[src/rtl/ai_pkg.sv]
`default_nettype none
// ============================================================================
// Module      : ai_pkg
// Description : Shared types and elaboration-time helpers for the predictive
//               AI paddle: FSM state enum, playfield reflection bounds
//               (YL/YH), paddle prescaler limit and counter width helpers.
// Revision    : 1.0 - initial release
// ============================================================================
package ai_pkg;

    typedef enum logic [2:0] {
        S_RETURN  = 3'd0,
        S_REACT   = 3'd1,
        S_PREDICT = 3'd2,
        S_TRACK   = 3'd3
    } ai_state_t;

    // Lowest legal ball-centre y (top wall reflection line).
    function automatic int yl_of(input int ball_size);
        return ball_size / 2;
    endfunction

    // Highest legal ball-centre y (bottom wall reflection line).
    function automatic int yh_of(input int v_video, input int ball_size);
        return v_video - ball_size / 2;
    endfunction

    // Clock cycles per 1px paddle step; never below 1.
    function automatic int unsigned psc_limit_of(input int unsigned clk_hz,
                                                 input int unsigned speed);
        int unsigned v;
        v = (speed == 0) ? clk_hz : clk_hz / speed;
        return (v == 0) ? 32'd1 : v;
    endfunction

    // Reaction delay in clock cycles; 64-bit product so real pixel clocks
    // with half-second delays do not overflow. Never below 1.
    function automatic int unsigned react_cycles_of(input int unsigned clk_hz,
                                                    input int unsigned ms);
        longint unsigned v;
        v = (64'(ms) * 64'(clk_hz)) / 64'd1000;
        return (v == 0) ? 32'd1 : 32'(v);
    endfunction

    // Width of a counter that runs 0 .. n-1.
    function automatic int cnt_width_of(input int unsigned n);
        return (n <= 2) ? 1 : $clog2(n);
    endfunction

    localparam int          c_yl_default        = yl_of(16);
    localparam int          c_yh_default        = yh_of(480, 16);
    localparam int unsigned c_psc_limit_default = psc_limit_of(25_175_000, 600);

endpackage : ai_pkg
`default_nettype wire

[src/rtl/ai_intercept_calc.sv]
`default_nettype none
// ============================================================================
// Module      : ai_intercept_calc
// Description : Intercept prediction datapath. On i_start it snapshots the
//               ball, projects the centre to the paddle face along a 45-deg
//               path, then folds it back into the field with one wall
//               reflection per cycle (max 4, then clamp). Finally applies
//               the aim offset and clamps the paddle-centre target.
// Ports       : clk_0, rst       clock / sync active-high reset
//               i_en             0 freezes all state
//               i_flush          abort any calculation in flight
//               i_start          1-cycle request, samples ball/aim/offset
//               i_ball_x/y/ydir  ball top-left and vertical direction
//               i_aim_neg        1: subtract offset, 0: add
//               i_offset         aim error magnitude in px
//               o_done           1-cycle pulse, o_target valid
//               o_target         paddle-centre target y
// Revision    : 1.0 - initial release
// ============================================================================
module ai_intercept_calc
    import ai_pkg::*;
#(
    parameter int V_VIDEO       = 480,
    parameter int PDL_HEIGHT    = 96,
    parameter int BALL_SIZE     = 16,
    parameter int PADDLE_FACE_X = 608
) (
    input  logic       clk_0,
    input  logic       rst,
    input  logic       i_en,
    input  logic       i_flush,
    input  logic       i_start,
    input  logic [9:0] i_ball_x,
    input  logic [9:0] i_ball_y,
    input  logic       i_ydir,
    input  logic       i_aim_neg,
    input  logic [7:0] i_offset,
    output logic       o_done,
    output logic [9:0] o_target
);

    localparam logic signed [11:0] c_yl        = 12'(yl_of(BALL_SIZE));
    localparam logic signed [11:0] c_yh        = 12'(yh_of(V_VIDEO, BALL_SIZE));
    localparam logic signed [11:0] c_yl2       = 12'(2 * yl_of(BALL_SIZE));
    localparam logic signed [11:0] c_yh2       = 12'(2 * yh_of(V_VIDEO, BALL_SIZE));
    localparam logic signed [11:0] c_tmin      = 12'(PDL_HEIGHT / 2);
    localparam logic signed [11:0] c_tmax      = 12'(V_VIDEO - PDL_HEIGHT / 2);
    localparam logic signed [11:0] c_face      = 12'(PADDLE_FACE_X);
    localparam logic signed [11:0] c_half_ball = 12'(BALL_SIZE / 2);
    localparam logic [9:0]         c_tgt_rst   = 10'(V_VIDEO / 2);
    localparam logic [2:0]         c_max_iter  = 3'd4;

    logic signed [11:0] r_y;
    logic [2:0]         r_iter;
    logic               r_busy;
    logic               r_done;
    logic               r_aim_neg;
    logic [7:0]         r_offset;
    logic [9:0]         r_target;

    logic signed [11:0] w_cx, w_cy, w_dx, w_adx, w_y0;
    logic signed [11:0] w_refl, w_ylim, w_off, w_aimed, w_tgt;
    logic               w_hi, w_lo;

    always_comb begin
        w_cx  = $signed({2'b00, i_ball_x}) + c_half_ball;
        w_cy  = $signed({2'b00, i_ball_y}) + c_half_ball;
        w_dx  = c_face - w_cx;
        w_adx = w_dx[11] ? -w_dx : w_dx;
        // 45-degree travel: vertical distance equals horizontal distance.
        w_y0  = i_ydir ? (w_cy + w_adx) : (w_cy - w_adx);

        w_hi   = (r_y > c_yh);
        w_lo   = (r_y < c_yl);
        w_refl = w_hi ? (c_yh2 - r_y) : (c_yl2 - r_y);
        // Only differs from r_y when the iteration bound ran out.
        w_ylim = w_hi ? c_yh : (w_lo ? c_yl : r_y);

        w_off   = $signed({4'b0000, r_offset});
        w_aimed = r_aim_neg ? (w_ylim - w_off) : (w_ylim + w_off);
        if (w_aimed < c_tmin) begin
            w_tgt = c_tmin;
        end else if (w_aimed > c_tmax) begin
            w_tgt = c_tmax;
        end else begin
            w_tgt = w_aimed;
        end
    end

    always_ff @(posedge clk_0) begin
        if (rst) begin
            r_y       <= '0;
            r_iter    <= '0;
            r_busy    <= 1'b0;
            r_done    <= 1'b0;
            r_aim_neg <= 1'b0;
            r_offset  <= '0;
            r_target  <= c_tgt_rst;
        end else if (i_flush) begin
            r_iter <= '0;
            r_busy <= 1'b0;
            r_done <= 1'b0;
        end else if (i_en) begin
            r_done <= 1'b0;
            if (i_start) begin
                r_y       <= w_y0;
                r_iter    <= '0;
                r_busy    <= 1'b1;
                r_aim_neg <= i_aim_neg;
                r_offset  <= i_offset;
            end else if (r_busy) begin
                if ((!w_hi && !w_lo) || (r_iter == c_max_iter)) begin
                    r_target <= 10'(w_tgt);
                    r_done   <= 1'b1;
                    r_busy   <= 1'b0;
                end else begin
                    r_y    <= w_refl;
                    r_iter <= r_iter + 3'd1;
                end
            end
        end
    end

    assign o_done   = r_done;
    assign o_target = r_target;

endmodule : ai_intercept_calc
`default_nettype wire

[src/rtl/ai_opponent_predictive.sv]
`default_nettype none
// ============================================================================
// Module      : ai_opponent_predictive
// Description : CPU paddle for the Pong engine. Waits a reaction delay once
//               the ball approaches, predicts the wall-bounced intercept at
//               the paddle face, then steps the paddle 1px per prescaler
//               period toward it (or back to mid-screen between volleys).
// Config      : AI_REPREDICT_EN - when defined, a live ydir change in TRACK
//               reruns the prediction with a fresh snapshot (aim sign kept).
// Ports       : clk_0, rst               clock / sync active-high reset
//               ball_x, ball_y           ball top-left position
//               ball_xdir, ball_ydir     1 = right / 1 = down
//               reset_game               recentre paddle, abort volley
//               ball_missed              ball left the field
//               diff_mode                00 adaptive, 01 easy, 10 hard, 11 idle
//               score_p1, score_p2       player / AI score
//               ai_ypos                  paddle top y
//               predict_valid            intercept available this volley
//               ai_state                 FSM state for debug
// Revision    : 1.0 - initial release
// ============================================================================
module ai_opponent_predictive
    import ai_pkg::*;
#(
    parameter int CLK_HZ        = 25_175_000,
    parameter int V_VIDEO       = 480,
    parameter int PDL_HEIGHT    = 96,
    parameter int BALL_SIZE     = 16,
    parameter int PADDLE_FACE_X = 608,
    parameter int SIDE_RIGHT    = 1,
    parameter int SPEED         = 600,
    parameter int REACTION_MS   = 500,
    parameter int MIN_OFF       = 0,
    parameter int MAX_OFF       = 48,
    parameter int BASE_OFF      = 6,
    parameter int SCALE         = 3,
    parameter int SCORE_W       = 4
) (
    input  logic               clk_0,
    input  logic               rst,
    input  logic [9:0]         ball_x,
    input  logic [9:0]         ball_y,
    input  logic               ball_xdir,
    input  logic               ball_ydir,
    input  logic               reset_game,
    input  logic               ball_missed,
    input  logic [1:0]         diff_mode,
    input  logic [SCORE_W-1:0] score_p1,
    input  logic [SCORE_W-1:0] score_p2,
    output logic [9:0]         ai_ypos,
    output logic               predict_valid,
    output logic [2:0]         ai_state
);

    localparam int unsigned c_psc_limit = psc_limit_of(CLK_HZ, SPEED);
    localparam int unsigned c_react_cyc = react_cycles_of(CLK_HZ, REACTION_MS);
    localparam int          c_psc_w     = cnt_width_of(c_psc_limit);
    localparam int          c_react_w   = cnt_width_of(c_react_cyc);

    localparam logic [c_psc_w-1:0]   c_psc_last   = c_psc_w'(c_psc_limit - 1);
    localparam logic [c_react_w-1:0] c_react_last = c_react_w'(c_react_cyc - 1);
    localparam logic [9:0]           c_home_y     = 10'(V_VIDEO / 2 - PDL_HEIGHT / 2);
    localparam logic [9:0]           c_half_pdl   = 10'(PDL_HEIGHT / 2);
    localparam logic [9:0]           c_centre     = 10'(V_VIDEO / 2);
    localparam logic [9:0]           c_ymax       = 10'(V_VIDEO - PDL_HEIGHT);
    localparam logic                 c_side       = (SIDE_RIGHT != 0);
    localparam logic [5:0]           c_lfsr_seed  = 6'b000001;

    ai_state_t              r_state, w_next;
    logic [c_react_w-1:0]   r_react_cnt;
    logic [c_psc_w-1:0]     r_psc;
    logic [5:0]             r_lfsr;
    logic                   r_aim_neg;
    logic                   r_pred_start;
    logic                   r_pv;
    logic [9:0]             r_ypos;

    logic                   w_rst_any;
    logic                   w_run;
    logic                   w_approach;
    logic                   w_tick;
    logic [10:0]            w_centre;
    logic [9:0]             w_goal;
    logic                   w_move_en;
    logic                   w_calc_done;
    logic                   w_calc_flush;
    logic [9:0]             w_target;
    logic [7:0]             w_offset;
    logic [31:0]            w_sdiff, w_scaled, w_raw, w_adapt;

`ifdef AI_REPREDICT_EN
    logic                   r_ydir_prev;
`endif

    assign w_rst_any  = rst || reset_game;
    assign w_run      = (diff_mode != 2'b11);
    assign w_approach = (ball_xdir == c_side) && !ball_missed;
    assign w_tick     = (r_psc == c_psc_last);
    assign w_centre   = {1'b0, r_ypos} + {1'b0, c_half_pdl};

    // ---------------- aim error magnitude ----------------
    // Score gap is taken as a magnitude first, and the trailing-AI branch
    // saturates at zero, so nothing wraps regardless of score values.
    always_comb begin
        w_sdiff  = (score_p2 >= score_p1) ? 32'(score_p2 - score_p1)
                                          : 32'(score_p1 - score_p2);
        w_scaled = w_sdiff * 32'(SCALE);
        if (score_p2 > score_p1) begin
            w_raw = 32'(BASE_OFF) + w_scaled;
        end else if (score_p1 > score_p2) begin
            w_raw = (w_scaled >= 32'(BASE_OFF)) ? 32'd0 : (32'(BASE_OFF) - w_scaled);
        end else begin
            w_raw = 32'(BASE_OFF);
        end
        if (w_raw < 32'(MIN_OFF)) begin
            w_adapt = 32'(MIN_OFF);
        end else if (w_raw > 32'(MAX_OFF)) begin
            w_adapt = 32'(MAX_OFF);
        end else begin
            w_adapt = w_raw;
        end
        case (diff_mode)
            2'b01:   w_offset = 8'(MAX_OFF);
            2'b10:   w_offset = 8'(MIN_OFF);
            default: w_offset = 8'(w_adapt);
        endcase
    end

    // ---------------- FSM: state register ----------------
    always_ff @(posedge clk_0) begin
        if (w_rst_any) begin
            r_state <= S_RETURN;
        end else if (w_run) begin
            r_state <= w_next;
        end
    end

    // ---------------- FSM: next state ----------------
    always_comb begin
        w_next = r_state;
        if (!w_approach) begin
            w_next = S_RETURN;
        end else begin
            case (r_state)
                S_RETURN:  w_next = S_REACT;
                S_REACT:   if (r_react_cnt == c_react_last) w_next = S_PREDICT;
                S_PREDICT: if (w_calc_done) w_next = S_TRACK;
                S_TRACK: begin
`ifdef AI_REPREDICT_EN
                    if (ball_ydir != r_ydir_prev) w_next = S_PREDICT;
`endif
                end
                default:   w_next = S_RETURN;
            endcase
        end
    end

    // ---------------- FSM: outputs (movement goal) ----------------
    always_comb begin
        w_goal    = c_centre;
        w_move_en = 1'b0;
        case (r_state)
            S_TRACK: begin
                w_goal    = w_target;
                w_move_en = 1'b1;
            end
            S_RETURN: begin
                w_goal    = c_centre;
                w_move_en = 1'b1;
            end
            default: ;
        endcase
    end

    // ---------------- sequential datapath ----------------
    always_ff @(posedge clk_0) begin
        if (rst) begin
            r_lfsr <= c_lfsr_seed;
        end else begin
            r_lfsr <= {r_lfsr[4:0], r_lfsr[5] ^ r_lfsr[4]};
        end
    end

    always_ff @(posedge clk_0) begin
        if (w_rst_any) begin
            r_react_cnt  <= '0;
            r_psc        <= '0;
            r_aim_neg    <= 1'b0;
            r_pred_start <= 1'b0;
            r_pv         <= 1'b0;
            r_ypos       <= c_home_y;
        end else if (w_run) begin
            r_react_cnt <= ((r_state == S_REACT) && (w_next == S_REACT))
                           ? (r_react_cnt + c_react_w'(1)) : '0;
            // Prescaler free-runs across state changes so an aborted volley
            // keeps the step cadence.
            r_psc <= w_tick ? '0 : (r_psc + c_psc_w'(1));

            if ((r_state == S_RETURN) && (w_next == S_REACT)) begin
                r_aim_neg <= r_lfsr[5];
            end

            r_pred_start <= (w_next == S_PREDICT) && (r_state != S_PREDICT);

            if (w_next == S_RETURN) begin
                r_pv <= 1'b0;
            end else if ((r_state == S_PREDICT) && (w_next == S_TRACK)) begin
                r_pv <= 1'b1;
            end

            if (w_tick && w_move_en) begin
                if ((w_centre < {1'b0, w_goal}) && (r_ypos < c_ymax)) begin
                    r_ypos <= r_ypos + 10'd1;
                end else if ((w_centre > {1'b0, w_goal}) && (r_ypos != 10'd0)) begin
                    r_ypos <= r_ypos - 10'd1;
                end
            end
        end
    end

`ifdef AI_REPREDICT_EN
    always_ff @(posedge clk_0) begin
        if (w_rst_any) begin
            r_ydir_prev <= ball_ydir;
        end else if (w_run) begin
            r_ydir_prev <= ball_ydir;
        end
    end
`endif

    // The calculator is only live while PREDICT is current.
    assign w_calc_flush = w_rst_any || (r_state != S_PREDICT);

    ai_intercept_calc #(
        .V_VIDEO       (V_VIDEO),
        .PDL_HEIGHT    (PDL_HEIGHT),
        .BALL_SIZE     (BALL_SIZE),
        .PADDLE_FACE_X (PADDLE_FACE_X)
    ) u_calc (
        .clk_0     (clk_0),
        .rst       (rst),
        .i_en      (w_run),
        .i_flush   (w_calc_flush),
        .i_start   (r_pred_start),
        .i_ball_x  (ball_x),
        .i_ball_y  (ball_y),
        .i_ydir    (ball_ydir),
        .i_aim_neg (r_aim_neg),
        .i_offset  (w_offset),
        .o_done    (w_calc_done),
        .o_target  (w_target)
    );

    assign ai_ypos       = r_ypos;
    assign predict_valid = r_pv;
    assign ai_state      = r_state;

endmodule : ai_opponent_predictive
`default_nettype wire

[config.mk]
export PLATFORM = ihp-sg13g2
export DESIGN_NAME = ai_opponent_predictive
export DESIGN_NICKNAME = d
export VERILOG_FILES = /design/src/rtl/ai_pkg.sv /design/src/rtl/ai_intercept_calc.sv /design/src/rtl/ai_opponent_predictive.sv
export SDC_FILE = /design/constraint.sdc
export NUM_CORES = 1
export LEC_CHECK = 0
export ABC_AREA = 1
export BUFFER_PORTS_ARGS = -buffer_cell sg13g2_buf_4
export CAP_MARGIN = 10
export CORE_ASPECT_RATIO = 1.4
export CORE_UTILIZATION = 30
export DETAILED_ROUTE_END_ITERATION = 10
export HOLD_SLACK_MARGIN = 0.08
export PLACE_DENSITY = 0.57
export SLEW_MARGIN = 15
export SYNTH_ARGS = -nofsm -noshare
export SYNTH_HDL_FRONTEND = slang
export SYNTH_SLANG_ARGS = --single-unit
[constraint.sdc]
create_clock -name clk_0 -period 5.2 [get_ports clk_0]
set_clock_uncertainty 0.1 [all_clocks]
set_input_delay 0.26 -clock clk_0 [delete_from_list [all_inputs] [get_ports clk_0]]
set_output_delay 0.26 -clock clk_0 [all_outputs]
set_load 0.01 [all_outputs]
==> flow_metrics.py, run 1 <==
metrics = {
    "global_routing": {
        "first_global_vias": 6220,
        "antenna_found_initial": 0,
        "grtUsageTotal": 0.0515,
        "grt_pass1_wl_um": 35500,
        "grt_overflow": 0,
        "grt_max_degree": 17,
    },
    "yosys": {
        "synth-seq-cells": 94,
        "synth_top_cell_by_area": "dfrbpq_1",
        "synthTopCellsByArea": "dfrbpq_1 (37%), nor2_1 (9.3%), nand2_1 (7.7%), a21oi_1 (6.3%), inv_1 (6.1%)",
        "synth_top_flop_cell": "dfrbpq_1",
        "avgSynthCellArea_um2": 12.2,
        "yosys_warnings": 1,
        "yosysSeqAreaShare": 0.369,
        "synth.most_common_cell": "nor2_1",
        "synth_cell_types": 33,
        "synth_top_area_share": 0.369,
        "syn_inst": 1018,
        "yosys-top-cells-count": "nor2_1 (159), inv_1 (140), nand2_1 (132)",
        "netlist_area_um2": 12500,
    },
    "clock_tree": {
        "clk_latency_ps": 300,
        "cts_buffers": 17,
        "cts_tree": "built",
        "cts_buffer_depth": 2,
        "cts_setup_buffers": 0,
        "cts.sinks": 94,
        "cts_hold_buf": 2,
        "clkTransAtPathRegs_ps": 30,
        "cts.repair.resized": 0,
        "ctsRootBufferMaster": "buf_8",
        "h-tree-depth": 4,
    },
    "drt": {
        "vias_per_cell": 5.38,
        "first_pass_iters": 4,
        "first_iter_violations": 201,
        "ant_nets": 0,
        "routedWlPerCell_um": 18.4,
        "vias": 6306,
        "drc": 0,
        "drt-total-wl_um": 21500,
    },
    "critical_path": {
        "critPathSlowestCell": "dfrbpq_1",
        "cp-start-kind": "flop",
        "r2r_end": "ai_ypos[9]$_SDFFE_PP0P_",
        "crit_arrival_ps": 2990,
        "max_stage_delay_ps": 250,
        "r2r-start": "ai_state[0]$_SDFFE_PP0P_",
        "crit_top_cell": "nand2_1",
        "required_ps": 5280,
        "path_class": "flop to flop",
        "r2r_setup_slack_ps": 2290,
        "cp_max_fo": 7,
        "crit_path_end_kind": "flop",
        "worstRegToRegCells": 28,
    },
    "place": {
        "place_ws_ps": 2330,
        "dp.cells": 1152,
        "place_congestion": 0.485,
        "portBuffers": 48,
        "dpl.hpwl_um": 17600,
    },
    "outcome": {
        "violations": "max-fanout violations",
        "status": "finished with violations",
    },
    "floorplanning": {
        "boundaryPins": 50,
        "die_x_um": 207,
        "start_util": 0.305,
        "fp-row-count": 63,
        "die_area_um2": 57300,
        "core_um2": 40900,
        "die_y_um": 276,
        "tap-cell-count": 0,
    },
    "sta": {
        "rsz0062_at_grt": "false",
        "worstMarginPinSlew_ps": 447,
        "fmax_mhz": 344,
        "min_period_over_period": 0.559,
        "hold_violations": 0,
        "drv_fanout": 1,
        "relSlewSlack": 0.822,
        "min_period_ps": 2910,
        "fin_ws_ps": 2290,
        "finalSetupViolations": 0,
        "finalSetupTns_ps": 0,
        "slew_viol_final": 0,
    },
    "min_path": {
        "holdCritStartpoint": "ball_x[0]",
        "whs_path_depth": 3,
        "worst_hold_path.endpoint": "u_calc.r_y[0]$_SDFFE_PP0P_",
        "hold_class": "input port to flop",
    },
    "flow_run": {
        "max-cap-violations": 0,
    },
    "pwr": {
        "p_leak_nw": 1690,
        "ir_drop_v": 0.00361,
        "powerDensity_nw_per_um2": 125,
    },
    "cells_and_area": {
        "fin_nets": 1209,
        "antennaDiodeCount": 0,
        "final_cell_count_no_fill": 1173,
        "layout-drive-gt1-share": 0.0750,
        "syn2layout_area_growth_pct": 16.8,
    },
}
-- kinds of logic (layout without fill, tap and decap cells) --
family                    Yosys count  count (layout)  synth area share
and+or+nand+nor                   517             517             0.345
buffers and inverters             174             236            0.0825
AOI/OAI and AO/OA                 168             168             0.129
DFF                                94              94             0.369
xor gates and xnor gates           63              63            0.0733
other                               2              95           0.00116
-- state kept, by name (all words and copies together) (netlist names), 2 cells and up --
name	count
ai_state	2
ai_ypos	10
r_lfsr	6
r_psc	16
r_react_cnt	24
u_calc.o_target	9
u_calc.r_iter	3
u_calc.r_offset	6
u_calc.r_y	12
-- where the power goes --
| group | internal (mW) | switching [mW] |
|---|---|---|
| clock network | 0.461 | 0.221 |
| logic | 0.0652 | 0.0912 |
| registers | 0.975 | 0.00126 |
-- stage by stage --
step / power [mW] / hold WS (ps) / instance area (um^2) / util
finish: 1.82 / 119 / 14600 / 0.356
detailed placement: 1.14 / 152 / 13800 / 0.337
CTS: 1.83 / 100 / 14600 / 0.356
global route: 1.88 / 105 / 14600 / 0.356
global placement: 1.14 / 151 / 13800 / 0.337
floorplan: 1.10 / 146 / 13100 / -
-- worst max path at each step --
stage / start / cells after the start / slack [ps] / to
finish: ai_state[0]$_SDFFE_PP0P_ / 28 / 2290 / ai_ypos[9]$_SDFFE_PP0P_
global route: ai_state[1]$_SDFFE_PP0P_ / 27 / 2010 / ai_ypos[7]$_SDFFE_PP1P_
CTS: ai_state[0]$_SDFFE_PP0P_ / 28 / 2320 / ai_ypos[9]$_SDFFE_PP0P_
detailed placement: ai_state[0]$_SDFFE_PP0P_ / 28 / 2330 / ai_ypos[9]$_SDFFE_PP0P_
global placement: ai_state[0]$_SDFFE_PP0P_ / 28 / 2410 / ai_ypos[9]$_SDFFE_PP0P_
floorplan: ball_x[3] / 26 / 2740 / u_calc.r_y[10]$_SDFFE_PP0P_
-- critical path: cells and delay by family, from the launching register on --
| kind | cells | cell delay (ps) |
|---|---|---|
| and+or+nand+nor | 17 | 1340 |
| buffers and inverters | 5 | 480 |
| AOI/OAI and AO/OA | 6 | 630 |
| DFF | 1 | 250 |
-- metal layers --
layer   GRT usage  wire length (um)  vias up
Metal1          -                 -     3567
Metal2      0.134             12700     2680
Metal3     0.0767              8580       59
Metal4          0               221        0
Metal5          0                 0        -
-- layout make-up --
class	count	area [um^2]
Fill cell	2746	26400
Multi-Input combinational cell	748	6820
Sequential cell	94	4600
Timing Repair Buffer	75	911
Inverter	142	777
Clock buffer	17	749
Tie cell	95	689
Clock inverter	2	10.9
-- layout by cell type (no fill, tap or decap) --
| cell | netlist | final |
|---|---|---|
| nor4_1 | 10 | 10 |
| nor2b_2 | 3 | 3 |
| buf_16 | 0 | 16 |
| nor3_2 | 1 | 1 |
| nand4_1 | 15 | 15 |
| xnor2_1 | 41 | 41 |
| a21oi_2 | 3 | 3 |
| and2_1 | 6 | 6 |
| nand2b_2 | 1 | 1 |
| nand2b_1 | 29 | 29 |
| a221oi_1 | 7 | 7 |
| nand2_1 | 132 | 132 |
| a21oi_1 | 87 | 87 |
| inv_1 | 140 | 142 |
| buf_4 | 2 | 48 |
| tielo | 1 | 1 |
| nand3_1 | 48 | 48 |
| nand2_2 | 12 | 12 |
| buf_8 | 0 | 1 |
| a22oi_1 | 6 | 6 |
| dlygate4sd3_1 | 0 | 2 |
| nor2b_1 | 31 | 31 |
| inv_2 | 2 | 2 |
| a21o_1 | 6 | 6 |
| tiehi | 1 | 94 |
| and3_1 | 5 | 5 |
| nor3_1 | 58 | 58 |
| and4_1 | 1 | 1 |
| buf_1 | 27 | 25 |
| dfrbpq_1 | 94 | 94 |
| o21ai_1 | 59 | 59 |
| nor2_2 | 1 | 1 |
| nor2_1 | 159 | 159 |
| nand3b_1 | 5 | 5 |
| xor2_1 | 22 | 22 |
Power figures use the tool's default switching activity.
==> run 2, diff against run 1 <==
- clock period: 5.2 -> 3.02 ns (I/O delays scaled with it)
==> flow_metrics.py, run 2 (synthesized netlist as in run 1, its figures left out) <==
metrics = {
    "floorplanning": {
        "fp-row-count": 63,
        "tap-cell-count": 0,
        "start_util": 0.305,
        "core_um2": 40900,
        "die_area_um2": 57300,
        "die_y_um": 276,
        "die_x_um": 207,
        "boundaryPins": 50,
    },
    "critical_path": {
        "critPathSlowestCell": "dfrbpq_1",
        "max_stage_delay_ps": 250,
        "path_class": "flop to flop",
        "required_ps": 3090,
        "cp_max_fo": 7,
        "crit_arrival_ps": 2780,
        "crit_top_cell": "nand2_1",
        "crit_path_end_kind": "flop",
        "cp-start-kind": "flop",
        "worstRegToRegCells": 25,
    },
    "cells_and_area": {
        "layout-drive-gt1-share": 0.0763,
        "layout_common_cells": "nor2_1 (159), inv_1 (142), nand2_1 (132), tiehi (94), dfrbpq_1 (93)",
        "fin_nets": 1228,
        "regMostFlops": "r_react_cnt",
        "n_fill_cell": 2778,
        "final_area_um2": 14800,
        "syn2layout_area_growth_pct": 18.6,
        "mostFrequentLayoutCell": "nor2_1",
        "antennaDiodeCount": 0,
        "largest_reg_flops": 24,
        "largestRegisters": "r_react_cnt: 24 flops, r_psc: 16 flops, u_calc.r_y: 12 flops",
        "final_core_util": 0.361,
    },
    "global_routing": {
        "grt_pass1_wl_um": 35600,
        "antenna_found_initial": 0,
        "first_global_vias": 6316,
        "grt_max_degree": 17,
        "grt_overflow": 0,
        "grtUsageTotal": 0.0516,
    },
    "sta": {
        "drv_fanout": 1,
        "worstMarginPinSlew_ps": 364,
        "slew_viol_final": 0,
        "hold_ws_ps": 81.8,
        "finalSetupTns_ps": 0,
        "hold_violations": 0,
        "finalSetupViolations": 0,
        "fmax_mhz": 370,
        "min_period_over_period": 0.895,
        "relSlewSlack": 0.855,
        "min_period_ps": 2700,
    },
    "drt": {
        "vias": 6368,
        "ant_nets": 0,
        "routedWlPerCell_um": 18.0,
        "routed.top_layer": "Metal5",
        "vias_per_cell": 5.34,
        "metal3_length_um": 8690,
        "drt-total-wl_um": 21500,
        "first_pass_iters": 6,
        "first_iter_violations": 223,
        "drc": 0,
        "wl_metal2_um": 12300,
        "metal4WireLength_um": 509,
    },
    "pwr": {
        "p_leak_nw": 1670,
        "power_mw": 3.14,
        "powerDensity_nw_per_um2": 212,
        "ir_drop_v": 0.00782,
    },
    "outcome": {
        "status": "finished with violations",
        "violations": "max-fanout violations",
    },
    "clock_tree": {
        "cts_tree": "built",
        "h-tree-depth": 4,
        "cts.sinks": 94,
        "cts_buffers": 17,
        "clk_latency_ps": 300,
        "ctsRootBufferMaster": "buf_8",
        "cts_buffer_depth": 2,
        "clkTransAtPathRegs_ps": 30,
    },
    "place": {
        "dpl_cell_area_um2": 13800,
        "place_congestion": 0.486,
        "dpl.hpwl_um": 17600,
        "portBuffers": 48,
    },
    "min_path": {
        "hold_class": "input port to flop",
        "whs_path_depth": 4,
    },
    "flow_run": {
        "max-cap-violations": 0,
    },
}
-- run 2: worst paths after layout --
path	startpoint	slack, ps	endpoint
worst max-delay path	ai_state[1]$_SDFFE_PP0P_	320	ai_ypos[8]$_SDFFE_PP0P_
worst min-delay path	ball_xdir	80	r_pred_start$_SDFFE_PP0P_
worst max register to register	ai_state[1]$_SDFFE_PP0P_	320	ai_ypos[8]$_SDFFE_PP0P_
worst min register to register	r_lfsr[2]$_SDFF_PP0_	160	r_lfsr[3]$_SDFF_PP0_
-- run 2: where the power goes --
group	total [mW]	switching (mW)	internal, mW
clock	1.18	0.383	0.794
sequential	1.68	0.00233	1.68
combinational	0.278	0.157	0.121
-- run 2: critical path: cells and delay by family, from the launching register on --
family | cells | cell delay [ps]
buf+inv | 3 | 290
simple gates | 16 | 1410
compound gates | 6 | 520
flops | 1 | 250
-- run 2: metrics by stage --
| stage | worst slack (ps) | std cells |
|---|---|---|
| finish | 317 | 1192 |
| floorplan | 566 | 1111 |
| CTS | 123 | 1182 |
| detailed placement | 122 | 1153 |
| global placement | 183 | 1153 |
| global route | -0.931 | 1192 |
-- run 2: repair_timing --
item	in CTS	in global routing
setup endpoints to repair	0	8
endpoints found under the hold margin	16	0
hold buffers	10	0
setup buffers	0	10
resized for setup	0	2
-- run 2: cell type report --
| type | count | area (um^2) | area share |
|---|---|---|---|
| inverters | 142 | 777 | 0.0525 |
| repair buffers | 94 | 1120 | 0.0760 |
| clock buffers | 17 | 749 | 0.0507 |
| multi-input cells | 748 | 6830 | 0.462 |
| flip-flops and latches | 94 | 4610 | 0.312 |
| tie cells | 95 | 689 | 0.0466 |
| clock inverters | 2 | 10.9 | 0.000736 |
-- run 2: metal layers --
metal / up-vias / global-route usage
Metal1: 3613 / -
Metal2: 2685 / 0.132
Metal3: 66 / 0.0790
Metal4: 4 / 0.000681
Metal5: - / 0
==> run 3, diff against run 2 <==
- MAX_ROUTING_LAYER: default -> Metal4
- SKIP_CTS_REPAIR_TIMING: default -> 1
- SYNTH_HIERARCHICAL: default -> 1
==> flow_metrics.py, run 3 <==
metrics = {
    "critical_path": {
        "max_stage_delay_ps": 290,
        "r2r_setup_slack_ps": 630,
        "critPathSlowestCell": "dfrbpq_1",
        "crit_top_cell": "nand2_2",
        "crit_path_end_kind": "flop",
        "crit_arrival_ps": 2480,
        "cp-start-kind": "flop",
        "cp_max_fo": 8,
        "required_ps": 3100,
        "r2r_end": "ai_ypos[8]$_SDFFE_PP0P_",
        "path_buf_inv": 3,
        "r2r-start": "ai_state[0]$_SDFFE_PP0P_",
        "path_class": "flop to flop",
        "cp_top_family": "simple AND/OR/NAND/NOR gates",
        "worstRegToRegCells": 25,
    },
    "sta": {
        "finalSetupViolations": 0,
        "rsz0062_at_grt": "false",
        "finalSetupTns_ps": 0,
        "hold_violations": 0,
        "min_period_over_period": 0.793,
        "fmax_mhz": 418,
        "worstMarginPinSlew_ps": 394,
        "min_period_ps": 2390,
        "slew_viol_final": 0,
        "drv_fanout": 1,
        "hold_ws_ps": 95.2,
        "relSlewSlack": 0.843,
    },
    "global_routing": {
        "metal2_usage": 0.128,
        "grt_overflow": 0,
        "antenna_found_initial": 0,
        "grt_max_degree": 17,
        "first_global_vias": 6543,
        "grt.busiest_layer": "Metal2",
        "gr-usage-metal3": 0.0787,
        "grt_use_metal4": 0,
        "grt_pass1_wl_um": 36200,
        "grtUsageTotal": 0.0697,
    },
    "clock_tree": {
        "cts_buffers": 17,
        "clk_latency_ps": 300,
        "cts.sinks": 96,
        "cts_tree": "built",
        "cts_buffer_depth": 2,
        "clkTransAtPathRegs_ps": 30,
        "h-tree-depth": 4,
        "ctsRootBufferMaster": "buf_8",
    },
    "floorplanning": {
        "fp-row-count": 64,
        "core_um2": 42500,
        "start_util": 0.307,
        "tap-cell-count": 0,
        "boundaryPins": 50,
        "die_y_um": 282,
        "die_area_um2": 59600,
        "die_x_um": 211,
    },
    "cells_and_area": {
        "largest_reg_flops": 24,
        "syn2layout_area_growth_pct": 15.9,
        "layout_common_cells": "inv_1 (138), nor2_1 (134), nand2_1 (116), dfrbpq_1 (96), tiehi (96)",
        "regMostFlops": "r_react_cnt",
        "layout-drive-gt1-share": 0.144,
        "antennaDiodeCount": 0,
        "mostFrequentLayoutCell": "inv_1",
        "largestRegisters": "r_react_cnt: 24 flops, r_psc: 16 flops, u_calc/r_y: 12 flops",
        "fin_nets": 1239,
    },
    "drt": {
        "vias": 6390,
        "first_pass_iters": 5,
        "metal3_length_um": 8840,
        "routedWlPerCell_um": 17.9,
        "drc": 0,
        "ant_nets": 0,
        "wl_metal2_um": 12100,
        "metal4WireLength_um": 619,
        "drt-total-wl_um": 21500,
        "first_iter_violations": 321,
        "vias_per_cell": 5.32,
    },
    "min_path": {
        "whs_path_depth": 5,
        "worst_hold_path.endpoint": "u_calc/r_y[1]$_SDFFE_PP0P_",
        "hold_class": "input port to flop",
        "holdCritStartpoint": "ball_x[0]",
    },
    "yosys": {
        "synth_top_cell_by_area": "dfrbpq_1",
        "syn_inst": 1035,
        "synth-seq-cells": 96,
        "synth_top_flop_cell": "dfrbpq_1",
        "synth_top_area_share": 0.360,
        "synthTopCellsByArea": "dfrbpq_1 (36%), nor2_1 (7.4%), nand2_1 (6.4%), a21oi_1 (6.3%), xnor2_1 (5.9%)",
        "netlist_area_um2": 13100,
        "synth_cell_types": 37,
        "synth.most_common_cell": "inv_1",
        "yosys-top-cells-count": "inv_1 (138), nor2_1 (134), nand2_1 (116)",
        "yosys_warnings": 4,
        "yosysSeqAreaShare": 0.360,
        "avgSynthCellArea_um2": 12.6,
    },
    "pwr": {
        "powerDensity_nw_per_um2": 207,
        "p_int_mw": 2.61,
        "ir_drop_v": 0.00337,
        "p_sw_frac": 0.167,
        "power_mw": 3.13,
        "power_frac_clock": 0.374,
        "switching_power_mw": 0.523,
        "p_seq_frac": 0.548,
        "p_leak_nw": 1760,
        "p_comb_frac": 0.078,
    },
    "place": {
        "dpl.hpwl_um": 17500,
        "place_congestion": 0.595,
        "portBuffers": 48,
    },
    "outcome": {
        "violations": "max-fanout violations",
        "status": "finished with violations",
    },
    "flow_run": {
        "max-cap-violations": 0,
    },
}
## run 3: area by class of cell
cell class / count / area, um^2
Fill cell: 2838 / 27400
Inverter: 150 / 842
Multi-Input combinational cell: 759 / 7150
Tie cell: 100 / 726
Sequential cell: 96 / 4700
Timing Repair Buffer: 79 / 967
Clock buffer: 17 / 749
## run 3: power by group through the flow
stage          combinational, mW  sequential, mW  clock (mW)
3_5_place_dp               0.241            1.73           0
3_3_place_gp               0.239            1.73           0
6_report                   0.245            1.72        1.17
4_1_cts                    0.241            1.72        1.20
2_1_floorplan              0.182            1.73           0
5_1_grt                    0.278            1.72        1.26
## run 3: how the worst max path moves through the flow
stage                                          start                               to  depth (start not counted)
after CTS                   ai_state[0]$_SDFFE_PP0P_          ai_ypos[8]$_SDFFE_PP0P_                         25
after global placement      ai_state[0]$_SDFFE_PP0P_          ai_ypos[8]$_SDFFE_PP0P_                         25
after floorplan           u_calc/r_y[0]$_SDFFE_PP0P_  u_calc/o_target[4]$_SDFFE_PP1P_                         25
final                       ai_state[0]$_SDFFE_PP0P_          ai_ypos[8]$_SDFFE_PP0P_                         25
after detailed placement    ai_state[0]$_SDFFE_PP0P_          ai_ypos[8]$_SDFFE_PP0P_                         25
after global routing      u_calc/r_y[0]$_SDFFE_PP0P_  u_calc/o_target[4]$_SDFFE_PP1P_                         25
## run 3: logic make-up (layout without fill, tap and decap cells)
group / count (synthesis) / after routing / share of synthesized area
AND/OR/NAND/NOR: 515 / 515 / 0.344
buffers and inverters: 176 / 246 / 0.0903
AO/OA/AOI/OAI: 175 / 175 / 0.127
flip-flops: 96 / 96 / 0.360
XOR/XNOR: 69 / 69 / 0.0767
other: 4 / 100 / 0.00222
## run 3: per-stage QoR
| step | std cells | worst slack, ps | cell area (um^2) | util |
|---|---|---|---|---|
| 2_1_floorplan | 1131 | 813 | 13800 | - |
| 3_3_place_gp | 1179 | 618 | 14300 | 0.337 |
| 3_5_place_dp | 1179 | 627 | 14300 | 0.337 |
| 4_1_cts | 1196 | 616 | 15100 | 0.354 |
| 5_1_grt | 1201 | 326 | 15100 | 0.356 |
| 6_report | 1201 | 626 | 15100 | 0.356 |
## run 3: metal layers
layer / up-vias / share of wire
Metal2: 2666 / 0.56
Metal4: 0 / 0.029
Metal5: - / 0
Metal1: 3616 / -
Metal3: 108 / 0.41
## run 3: worst min-delay path: stages
cell and delay (ps):
buf_4 70, nand2_1 30, inv_1 50, o21ai_1 100, a21oi_1 50
